### src/rtl/lottery_pkg.sv
// Shared types and constants for the lottery draw block.
// Contents:
//   state_e           draw FSM states (idle, drawing, draw held)
//   LFSR_TAPS         Galois tap mask for x^16+x^14+x^13+x^11+1
//   DEFAULT_SEED      LFSR reset value and zero-seed substitute
//   DEFAULT_DIGIT_MAX largest accepted digit
//   NUM_DIGITS        digits per draw
//   lfsr_step()       one right-shift Galois step
package lottery_pkg;

    typedef enum logic [1:0] {
        StIdle,
        StDraw,
        StDone
    } state_e;

    localparam logic [15:0] LFSR_TAPS         = 16'hB400;
    localparam logic [15:0] DEFAULT_SEED      = 16'hACE1;
    localparam int unsigned DEFAULT_DIGIT_MAX = 9;
    localparam int unsigned NUM_DIGITS        = 4;

    function automatic logic [15:0] lfsr_step(input logic [15:0] q);
        logic [15:0] nxt;
        nxt = q >> 1;
        if (q[0]) begin
            nxt = nxt ^ LFSR_TAPS;
        end
        return nxt;
    endfunction

endpackage

### src/rtl/lfsr16_galois.sv
// Free-running 16-bit Galois LFSR with synchronous seed load.
// Ports:
//   clk       system clock, rising edge
//   reset     asynchronous active-low reset, loads SEED
//   load      replace this cycle's step with load_val
//   load_val  new seed; zero is replaced by SEED so the register never locks up
//   q         current LFSR value
module lfsr16_galois
    import lottery_pkg::*;
#(
    parameter logic [15:0] SEED = DEFAULT_SEED
) (
    input  logic        clk,
    input  logic        reset,
    input  logic        load,
    input  logic [15:0] load_val,
    output logic [15:0] q
);

    logic [15:0] lfsr_d;
    logic [15:0] lfsr_q;

    always_comb begin
        if (load) begin
            lfsr_d = (load_val == 16'h0000) ? SEED : load_val;
        end else begin
            lfsr_d = lfsr_step(lfsr_q);
        end
    end

    always_ff @(posedge clk or negedge reset) begin
        if (!reset) begin
            lfsr_q <= SEED;
        end else begin
            lfsr_q <= lfsr_d;
        end
    end

    assign q = lfsr_q;

endmodule

### src/rtl/sorteio_loteria.sv
// Lottery draw: produces four BCD winning digits from an LFSR by rejection
// sampling and presents them through a req/valid/ack handshake.
// Optional build macro: SORTEIO_NO_REPEAT_EN -- when defined, a candidate equal
// to a digit already accepted in the current draw is rejected (digits distinct).
// Ports:
//   clk        system clock, rising edge
//   reset      asynchronous active-low reset
//   draw_req   start a new draw (honoured in idle and when a draw is held)
//   draw_ack   consumer has taken d0..d3 (honoured only when a draw is held)
//   seed_load  load seed_in into the LFSR this cycle
//   seed_in    new LFSR seed (zero maps to SEED)
//   busy       draw in progress
//   valid      d0..d3 hold a completed draw
//   d0..d3     drawn digits, d0 first
//   draw_cnt   completed draws since reset, wraps at 256
module sorteio_loteria
    import lottery_pkg::*;
#(
    parameter logic [15:0] SEED      = DEFAULT_SEED,
    parameter int unsigned DIGIT_MAX = DEFAULT_DIGIT_MAX
) (
    input  logic        clk,
    input  logic        reset,
    input  logic        draw_req,
    input  logic        draw_ack,
    input  logic        seed_load,
    input  logic [15:0] seed_in,
    output logic        busy,
    output logic        valid,
    output logic [3:0]  d0,
    output logic [3:0]  d1,
    output logic [3:0]  d2,
    output logic [3:0]  d3,
    output logic [7:0]  draw_cnt
);

    state_e      state_d, state_q;
    logic [1:0]  idx_d, idx_q;
    logic        busy_d, busy_q;
    logic        valid_d, valid_q;
    logic [7:0]  cnt_d, cnt_q;
    logic [3:0]  digits_q [NUM_DIGITS];
    logic        wr_en;

    logic [15:0] lfsr;
    logic [3:0]  cand;
    logic        in_range;
    logic        is_repeat;
    logic        accept;
    logic        unused_lfsr;

    lfsr16_galois #(
        .SEED (SEED)
    ) u_lfsr (
        .clk      (clk),
        .reset    (reset),
        .load     (seed_load),
        .load_val (seed_in),
        .q        (lfsr)
    );

    // Candidate is the pre-step value, so a seed load this cycle does not disturb it.
    assign cand        = lfsr[3:0];
    assign unused_lfsr = ^lfsr[15:4];
    assign in_range    = (32'(cand) <= DIGIT_MAX);

`ifdef SORTEIO_NO_REPEAT_EN
    // Only slots below idx_q belong to the current draw; higher ones are stale.
    always_comb begin
        is_repeat = 1'b0;
        for (int i = 0; i < NUM_DIGITS; i++) begin
            if ((2'(i) < idx_q) && (digits_q[i] == cand)) begin
                is_repeat = 1'b1;
            end
        end
    end
`else
    assign is_repeat = 1'b0;
`endif

    assign accept = in_range && !is_repeat;

    always_comb begin
        state_d = state_q;
        idx_d   = idx_q;
        busy_d  = busy_q;
        valid_d = valid_q;
        cnt_d   = cnt_q;
        wr_en   = 1'b0;
        case (state_q)
            StIdle: begin
                if (draw_req) begin
                    state_d = StDraw;
                    idx_d   = 2'd0;
                    busy_d  = 1'b1;
                end
            end
            StDraw: begin
                if (accept) begin
                    wr_en = 1'b1;
                    idx_d = idx_q + 2'd1;
                    if (idx_q == 2'(NUM_DIGITS - 1)) begin
                        state_d = StDone;
                        busy_d  = 1'b0;
                        valid_d = 1'b1;
                        cnt_d   = cnt_q + 8'd1;
                    end
                end
            end
            StDone: begin
                // A new request takes priority over a simultaneous acknowledge.
                if (draw_req) begin
                    state_d = StDraw;
                    idx_d   = 2'd0;
                    busy_d  = 1'b1;
                    valid_d = 1'b0;
                end else if (draw_ack) begin
                    state_d = StIdle;
                    valid_d = 1'b0;
                end
            end
            default: begin
                state_d = StIdle;
                busy_d  = 1'b0;
                valid_d = 1'b0;
            end
        endcase
    end

    always_ff @(posedge clk or negedge reset) begin
        if (!reset) begin
            state_q <= StIdle;
            idx_q   <= 2'd0;
            busy_q  <= 1'b0;
            valid_q <= 1'b0;
            cnt_q   <= 8'd0;
        end else begin
            state_q <= state_d;
            idx_q   <= idx_d;
            busy_q  <= busy_d;
            valid_q <= valid_d;
            cnt_q   <= cnt_d;
        end
    end

    always_ff @(posedge clk or negedge reset) begin
        if (!reset) begin
            for (int i = 0; i < NUM_DIGITS; i++) begin
                digits_q[i] <= 4'd0;
            end
        end else if (wr_en) begin
            digits_q[idx_q] <= cand;
        end
    end

    assign busy     = busy_q;
    assign valid    = valid_q;
    assign d0       = digits_q[0];
    assign d1       = digits_q[1];
    assign d2       = digits_q[2];
    assign d3       = digits_q[3];
    assign draw_cnt = cnt_q;

endmodule

### config.mk
export PLATFORM = asap7
export DESIGN_NAME = sorteio_loteria
export DESIGN_NICKNAME = d
export VERILOG_FILES = /design/src/rtl/lottery_pkg.sv /design/src/rtl/lfsr16_galois.sv /design/src/rtl/sorteio_loteria.sv
export SDC_FILE = /design/constraint.sdc
export NUM_CORES = 1
export LEC_CHECK = 0
export BUFFER_PORTS_ARGS = -buffer_cell BUFx4_ASAP7_75t_R
export CELL_PAD_IN_SITES_DETAIL_PLACEMENT = 1
export CELL_PAD_IN_SITES_GLOBAL_PLACEMENT = 1
export CORE_UTILIZATION = 45
export CORNER = TC
export CTS_CLUSTER_SIZE = 20
export DETAILED_ROUTE_END_ITERATION = 8
export GPL_ROUTABILITY_DRIVEN = 0
export PLACE_DENSITY = 0.88
export REMOVE_ABC_BUFFERS = 1
export SYNTH_ARGS = -nofsm -noshare
export SYNTH_HDL_FRONTEND = slang
export SYNTH_SLANG_ARGS = --single-unit
### constraint.sdc
# times in ps, capacitances in fF
create_clock -name clk -period 330 [get_ports clk]
set_clock_uncertainty 15 [all_clocks]
set_input_delay 82.5 -clock clk [delete_from_list [all_inputs] [get_ports clk]]
set_output_delay 82.5 -clock clk [all_outputs]
set_load 3 [all_outputs]
==> results.sh, run 1 <==
export IMPL_p_comb_frac=0.462
export IMPL_cp_max_fo=13
export IMPL_power_internal_mw=0.418
export IMPL_fin_crit_sh=0.892
export IMPL_die_height_um=10.3
export IMPL_cp_start_kind="flop"
export IMPL_cts_setup_buffers=0
export IMPL_tightest_slew_ps=135
export IMPL_crit_type="reg -> reg"
export IMPL_remaining_drc_errors=0
export IMPL_core_sq_um=66.5
export IMPL_antenna_cells=0
export IMPL_setup_viol=0
export IMPL_dpl_cell_area_sq_um=39.0
export IMPL_synth_cells=195
export IMPL_irDropWorstVdd_mv=3.41
export IMPL_p_per_area_nw_per_um2=16200
export IMPL_critPathBufInv=1
export IMPL_final_nets=312
export IMPL_fin_cells=352
export IMPL_period_needed_ps=294
export IMPL_ys_types=25
export IMPL_swShare=0.351
export IMPL_fin_tns_setup_ps=0
export IMPL_die_w_um=10.3
export IMPL_cap_violations=0
export IMPL_finalWirelength_um=580
export IMPL_slew_headroom=0.578
export IMPL_io_pins=47
export IMPL_crit_family="simple AND/OR/NAND/NOR gates"
export IMPL_avgSynthCellArea_sq_um=0.158
export IMPL_avgViaCountPerCell=5.78
export IMPL_cts_buffers=5
export IMPL_drt_iter0_markers=25
export IMPL_worstPathArrival_ps=319
export IMPL_rows=30
export IMPL_finalMaxSlewViolations=0
export IMPL_yosys_warnings=1
export IMPL_clk_pin_slew_ps=41
export IMPL_cts_resized=0
export IMPL_max_stage_delay_ps=79
export IMPL_cts_tree="built"
export IMPL_outcome="finished, final reports clean"
export IMPL_finalHoldViolCount=0
export IMPL_crit_slowest_cell="DFFASRHQNx1"
export IMPL_critical_path_required_ps=355
export IMPL_htreeDepth=2
export IMPL_ys_seq_area_frac=0.567
export IMPL_numPlacedInstances=344
export IMPL_power_total_mw=0.645
export IMPL_switchingPower_mw=0.227
export IMPL_gr_total_overflow=0
export IMPL_cts_hold_buf=0
export IMPL_grt_use_total=0.0716
export IMPL_final_area_sq_um=39.8
export IMPL_yosys_register_bits=46
export IMPL_p_clk_frac=0.142
export IMPL_grt_pass1_wl_um=996
export IMPL_clock_sinks=46
export IMPL_dr_pass1_iters=2
export IMPL_cts_root_buffer="BUFx2"
export IMPL_dieArea_sq_um=105
export IMPL_grt_setup_unrepaired="false"
export IMPL_antenna_left=0
export IMPL_hpwlAfterDp_um=461
export IMPL_grt_max_degree=47
export IMPL_portBuffers=46
export IMPL_crit_chain="AOI21x1, OR5x1, BUFx3, NAND2x1, OA21x2"
export IMPL_hp_class="in -> async"
export IMPL_most_common_layout_cells="DFFASRHQNx1, TIEHIx1, BUFx4, INVx1, OA21x2"
export IMPL_synth_top_cell_by_area="DFFASRHQNx1"
export IMPL_wire_per_inst_um=1.65
export IMPL_start_util=0.463
export IMPL_p_leak_nw=26.4
export IMPL_endpoint_kind="flop"
export IMPL_clk_latency_ps=56
export IMPL_drive_above_1_share=0.342
export IMPL_yosysTopAreaCellShare=0.567
export IMPL_vias=2035
export IMPL_ys_top_cells_by_area="DFFASRHQNx1, OA21x2, NAND2x1, INVx1, AO21x1"
export IMPL_seqPwrFrac=0.395
export IMPL_grt_pass1_vias=2102
export IMPL_clk_path_buf_depth=2
export IMPL_fillCellCount=477
export IMPL_syn_cell_area_sq_um=30.8
export IMPL_max_freq_mhz=3400
export IMPL_syn_to_final_growth_pct=29.5
-- cells in the mapped netlist --
master,number
OR2x2,1
AND5x1,1
OA22x2,4
XNOR2x2,2
TIEHIx1,1
AND4x1,1
AOI21x1,1
AO21x1,11
NOR2x1,2
DFFASRHQNx1,46
AND2x2,4
OR4x1,5
OR5x1,6
AOI211x1,1
OA21x2,27
XNOR2x1,4
XOR2x2,3
OAI21x1,5
NAND2x1,23
INVx1,35
AND3x1,1
BUFx6f,1
BUFx3,1
OR3x1,4
BUFx2,5
-- kinds of logic after synthesis --
| kind of cell | Yosys count | synth area share |
|---|---|---|
| AOI/OAI and AO/OA | 49 | 0.168 |
| and+or+nand+nor | 48 | 0.146 |
| DFF | 46 | 0.567 |
| buffers and inverters | 42 | 0.0692 |
| xor gates and xnor gates | 9 | 0.0488 |
| other | 1 | 0.00142 |
-- area by class of cell --
cell class | count | area [sq um] | area share
clock buffer | 8 | 0.816 | 0.0205
inverter | 35 | 1.53 | 0.0384
multi-input combinational | 106 | 11.2 | 0.280
sequential | 46 | 17.4 | 0.438
tap | 60 | 1.75 | 0.0439
tie | 46 | 2.01 | 0.0505
timing repair buffer | 51 | 5.13 | 0.129
-- metal layers --
layer / GRT usage / wire length [um] / vias up
M7: 0 / 0 / -
M3: 0.146 / 301 / 107
M5: 0.0210 / 17 / 0
M2: 0.152 / 213 / 1129
M4: 0.0303 / 48 / 25
M1: - / - / 774
M6: 0 / 0 / 0
-- state kept, by name, indices dropped and copies added, names as in the netlist --
| signal | flops |
|---|---|
| idx_q | 2 |
| d1 | 4 |
| valid | 1 |
| d3 | 4 |
| draw_cnt | 8 |
| state_q | 2 |
| u_lfsr.q | 16 |
| d2 | 4 |
| busy | 1 |
| d0 | 4 |
-- power by group through the flow --
stage / sequential [mW] / clock [mW] / combinational, mW
2_1_floorplan: 0.263 / 0 / 0.193
3_3_place_gp: 0.260 / 0 / 0.296
3_5_place_dp: 0.261 / 0 / 0.301
4_1_cts: 0.256 / 0.0932 / 0.302
5_1_grt: 0.259 / 0.0980 / 0.314
6_report: 0.255 / 0.0917 / 0.298
-- per-stage QoR --
| step | hold WS (ps) | setup WS (ps) | utilization |
|---|---|---|---|
| 5_1_grt | 19.7 | 26.8 | 0.599 |
| 3_3_place_gp | 41.8 | 38.4 | 0.587 |
| 3_5_place_dp | 42.5 | 35.2 | 0.587 |
| 2_1_floorplan | 40.0 | 10.9 | - |
| 6_report | 21.3 | 35.8 | 0.599 |
| 4_1_cts | 26.6 | 37.3 | 0.599 |
-- worst paths after layout --
kind,startpoint,endpoint,slack [ps],cells after the start
worst max-delay path,u_lfsr.q[1]$_DFF_PN0_,d3[2]$_DFFE_PN0P_,36,5
worst min-delay path,reset,u_lfsr.q[8]$_DFF_PN0_,21,1
min in group clk,seed_in[3],u_lfsr.q[3]$_DFF_PN0_,32,2
worst min register to register,valid$_DFFE_PN0P_,valid$_DFFE_PN0P_,40,1
max in group asynchronous,reset,u_lfsr.q[13]$_DFF_PN1_,204,1
worst max register to register,u_lfsr.q[1]$_DFF_PN0_,d3[2]$_DFFE_PN0P_,36,5
(Power assumes the default switching activity.)
==> inputs of run 2 (changes only) <==
ABC_AREA = 1   (was default)
SYNTH_HIERARCHICAL = 1   (was default)
SYNTH_MINIMUM_KEEP_SIZE = 0   (was default)
TNS_END_PERCENT = 10   (was default)
==> results.sh, run 2 <==
export IMPL_most_common_layout_cells="INVx1, DFFASRHQNx1, TIEHIx1, BUFx4, NOR2x1"
export IMPL_wire_per_inst_um=1.55
export IMPL_htreeDepth=2
export IMPL_portBuffers=46
export IMPL_cts_hold_buf=0
export IMPL_dr_pass1_iters=3
export IMPL_io_pins=47
export IMPL_syn_to_final_growth_pct=24.1
export IMPL_antenna_left=0
export IMPL_clock_sinks=46
export IMPL_slew_headroom=0.629
export IMPL_tightest_slew_ps=119
export IMPL_cp_max_fo=3
export IMPL_finalMaxSlewViolations=0
export IMPL_core_sq_um=75.6
export IMPL_die_w_um=10.8
export IMPL_setup_viol=0
export IMPL_cap_violations=0
export IMPL_period_needed_ps=280
export IMPL_grt_pass1_vias=2258
export IMPL_fin_tns_setup_ps=0
export IMPL_endpoint_kind="output pin"
export IMPL_grt_setup_unrepaired="false"
export IMPL_p_leak_nw=27.1
export IMPL_p_comb_frac=0.503
export IMPL_yosys_warnings=33
export IMPL_avgViaCountPerCell=5.61
export IMPL_switchingPower_mw=0.264
export IMPL_hold_ws_ps=27.2
export IMPL_grt_max_degree=47
export IMPL_antenna_cells=0
export IMPL_start_util=0.461
export IMPL_swShare=0.425
export IMPL_irDropWorstVdd_mv=3.39
export IMPL_dieArea_sq_um=117
export IMPL_hp_class="in -> async"
export IMPL_rows=32
export IMPL_gr_total_overflow=0
export IMPL_max_freq_mhz=3570
export IMPL_crit_type="reg -> out"
export IMPL_worstPathArrival_ps=183
export IMPL_clk_path_buf_depth=2
export IMPL_remaining_drc_errors=0
export IMPL_clk_latency_ps=54
export IMPL_fin_crit_sh=0.848
export IMPL_hpwlAfterDp_um=502
export IMPL_die_height_um=10.8
export IMPL_vias=2220
export IMPL_p_clk_frac=0.112
export IMPL_largest_reg_flops=16
export IMPL_power_internal_mw=0.357
export IMPL_finalHoldViolCount=0
export IMPL_drive_above_1_share=0.235
export IMPL_cp_start_kind="flop"
export IMPL_cts_root_buffer="BUFx2"
export IMPL_cts_resized=0
export IMPL_drt_iter0_markers=22
export IMPL_clk_pin_slew_ps=38
export IMPL_grt_pass1_wl_um=1030
export IMPL_cts_tree="built"
export IMPL_critical_path_required_ps=233
export IMPL_final_nets=353
export IMPL_outcome="finished, final reports clean"
export IMPL_seqPwrFrac=0.385
export IMPL_finalWirelength_um=614
export IMPL_syn_cell_area_sq_um=34.9
export IMPL_synth_cells=240
export IMPL_grt_use_total=0.0707
export IMPL_cts_buffers=5
export IMPL_p_per_area_nw_per_um2=14300
export IMPL_avgSynthCellArea_sq_um=0.145
export IMPL_cts_setup_buffers=0
## run 2: critical path, stage by stage, from the launching register on
cell and delay (ps):
DFFASRHQNx1 77, INVx1 21, BUFx4 31
## run 2: worst paths after layout
path                                              start                      end  slack (ps)  cells after the start
worst min register to register        d0[3]$_DFFE_PN0P_        d0[3]$_DFFE_PN0P_          40                      1
min in group clk                             seed_in[8]    u_lfsr/q[8]$_DFF_PN0_          33                      2
worst max register to register     idx_q[1]$_DFFE_PN0P_  draw_cnt[2]$_DFFE_PN0P_          58                      5
worst min-delay path                              reset        d0[0]$_DFFE_PN0P_          27                      1
max in group asynchronous                         reset    u_lfsr/q[0]$_DFF_PN1_         206                      1
worst max-delay path            draw_cnt[0]$_DFFE_PN0P_              draw_cnt[0]          50                      2
## run 2: area by class of cell
cell class | instances | area (sq um)
clock buffer | 7 | 0.510
timing repair buffer | 47 | 4.78
inverter | 50 | 2.25
tie | 46 | 2.01
multi-input combinational | 136 | 14.4
sequential | 46 | 17.4
fill | 557 | 32.3
tap | 64 | 1.87
## run 2: power by group through the flow
stage / clock (mW) / sequential, mW / combinational, mW
after floorplan: 0 / 0.241 / 0.222
after global placement: 0 / 0.243 / 0.311
after detailed placement: 0 / 0.244 / 0.316
after CTS: 0.0706 / 0.239 / 0.316
after global routing: 0.0749 / 0.242 / 0.328
final: 0.0696 / 0.239 / 0.312
## run 2: per-layer routing
metal | vias to the layer above | GRT usage | part of all wire | routed length (um)
M7 | - | 0 | 0 | 0
M5 | 0 | 0.0219 | 0.029 | 18
M3 | 92 | 0.146 | 0.51 | 316
M4 | 22 | 0.0257 | 0.080 | 49
M1 | 869 | - | - | -
M6 | 0 | 0 | 0 | 0
M2 | 1237 | 0.152 | 0.37 | 230
## run 2: per-stage QoR
step / util / cell area [sq um] / power (mW) / setup WS (ps) / cells
2_1_floorplan: - / 36.1 / 0.462 / 59.1 / 278
3_3_place_gp: 0.566 / 42.8 / 0.554 / 68.4 / 389
3_5_place_dp: 0.566 / 42.8 / 0.560 / 61.3 / 389
4_1_cts: 0.573 / 43.3 / 0.626 / 47.3 / 396
5_1_grt: 0.573 / 43.3 / 0.645 / 40.3 / 396
6_report: 0.573 / 43.3 / 0.621 / 50.0 / 396
==> inputs of run 3 (changes only) <==
clock period = 260 ps   (was 330 ps; I/O delays follow)
==> results.sh, run 3 (same netlist as run 2, synthesis figures left out) <==
export IMPL_period_needed_ps=255
export IMPL_critical_path_required_ps=284
export IMPL_irDropWorstVdd_mv=4.44
export IMPL_dr_pass1_iters=2
export IMPL_largest_reg_flops=16
export IMPL_numPlacedInstances=395
export IMPL_pre_cts_slack_ps=11.1
export IMPL_fin_crit_sh=0.980
export IMPL_setup_viol=0
export IMPL_wire_per_inst_um=1.52
export IMPL_clock_sinks=46
export IMPL_p_per_area_nw_per_um2=18300
export IMPL_rows=32
export IMPL_die_height_um=10.8
export IMPL_clk_path_buf_depth=2
export IMPL_cts_buffers=5
export IMPL_vias=2242
export IMPL_final_area_sq_um=44.5
export IMPL_wl_m4_um=53
export IMPL_remaining_drc_errors=0
export IMPL_start_util=0.461
export IMPL_top_layer_used="M5"
export IMPL_finalMaxSlewViolations=0
export IMPL_grt_max_degree=47
export IMPL_cts_hold_buf=0
export IMPL_max_stage_delay_ps=70
export IMPL_grt_setup_unrepaired="true"
export IMPL_fin_tns_setup_ps=0
export IMPL_grt_use_total=0.0710
export IMPL_crit_family="flip-flops"
export IMPL_tightest_slew_ps=122
export IMPL_drive_above_1_share=0.270
export IMPL_endpoint_kind="flop"
export IMPL_clk_latency_ps=54
export IMPL_critPathBufInv=2
export IMPL_cts_root_buffer="BUFx2"
export IMPL_crit_chain="INVx1, OAI21x1, NAND3x2, INVx2, AND2x2, XOR2x2"
export IMPL_setup_ws_ps=5.12
export IMPL_fin_cells=408
export IMPL_hpwlAfterDp_um=510
export IMPL_slew_headroom=0.620
export IMPL_avgViaCountPerCell=5.50
export IMPL_cap_violations=0
export IMPL_drt_iter0_markers=32
export IMPL_die_w_um=10.8
export IMPL_syn_to_final_growth_pct=27.5
export IMPL_hp_class="in -> async"
export IMPL_finalWirelength_um=620
export IMPL_clk_pin_slew_ps=38
export IMPL_antenna_cells=0
export IMPL_portBuffers=46
export IMPL_wl_m3_um=331
export IMPL_final_nets=365
export IMPL_htreeDepth=2
export IMPL_cp_start_kind="flop"
export IMPL_gr_total_overflow=0
export IMPL_cts_tree="built"
export IMPL_cp_max_fo=5
export IMPL_dieArea_sq_um=117
export IMPL_p_leak_nw=29.2
export IMPL_grt_pass1_wl_um=1040
export IMPL_antenna_left=0
export IMPL_core_sq_um=75.6
export IMPL_grt_pass1_vias=2328
export IMPL_finalHoldViolCount=0
export IMPL_wl_m2_um=218
export IMPL_max_freq_mhz=3920
export IMPL_dpl_cell_area_sq_um=43.3
export IMPL_worstPathArrival_ps=279
export IMPL_io_pins=47
export IMPL_outcome="finished, final reports clean"
export IMPL_crit_slowest_cell="DFFASRHQNx1"
export IMPL_most_common_layout_cells="DFFASRHQNx1, TIEHIx1, INVx1, BUFx4, NOR2x1"
export IMPL_crit_type="reg -> reg"
export IMPL_fillCellCount=559
-- run 3: cell count changes in the layout (fill, tap and decap cells not counted) --
cell / before / now
INVx2: 4 / 7
BUFx4: 46 / 42
BUFx3: 1 / 13
BUFx6f: 0 / 1
BUFx4f: 0 / 3
INVx1: 46 / 43
-- run 3: layer usage --
metal / vias up / global-route usage
M7: - / 0
M6: 0 / 0
M5: 0 / 0.0185
M4: 20 / 0.0292
M3: 88 / 0.154
M1: 893 / -
M2: 1241 / 0.143
-- run 3: layout make-up --
class / instances / area [sq um] / area share
tap: 64 / 1.87 / 0.0420
sequential: 46 / 17.4 / 0.392
multi-input combinational: 136 / 14.4 / 0.324
inverter: 50 / 2.29 / 0.0515
timing repair buffer: 59 / 5.92 / 0.133
tie: 46 / 2.01 / 0.0453
clock buffer: 7 / 0.510 / 0.0115
-- run 3: power breakdown --
part | switching [mW] | internal [mW] | total [mW]
clock | 0.0599 | 0.0272 | 0.0871
sequential | 0.0317 | 0.263 | 0.294
combinational | 0.248 | 0.182 | 0.431
-- run 3: what timing repair did --
action / in CTS / in global routing
pin swaps: 0 / 1
setup buffers: 1 / 5
gates resized for setup: 4 / 4
endpoints found under the setup margin: 5 / 9
-- run 3: stage by stage --
stage	power (mW)	hold WS, ps	utilization
after floorplan	0.587	23.3	-
after global placement	0.719	42.7	0.573
after detailed placement	0.725	43.5	0.573
after CTS	0.813	11.2	0.581
after global routing	0.848	7.83	0.588
final	0.812	7.95	0.588
-- run 3: final timing paths --
check / from / end / slack [ps] / cells past startpoint
setup reg to reg: u_lfsr/q[3]$_DFF_PN0_ / draw_cnt[2]$_DFFE_PN0P_ / 5 / 6
max in group asynchronous: reset / u_lfsr/q[6]$_DFF_PN1_ / 151 / 1
setup / recovery: u_lfsr/q[3]$_DFF_PN0_ / draw_cnt[2]$_DFFE_PN0P_ / 5 / 6
min in group clk: seed_in[9] / u_lfsr/q[9]$_DFF_PN0_ / 16 / 2
hold reg to reg: d0[3]$_DFFE_PN0P_ / d0[3]$_DFFE_PN0P_ / 41 / 1
hold / removal: reset / d0[3]$_DFFE_PN0P_ / 8 / 1
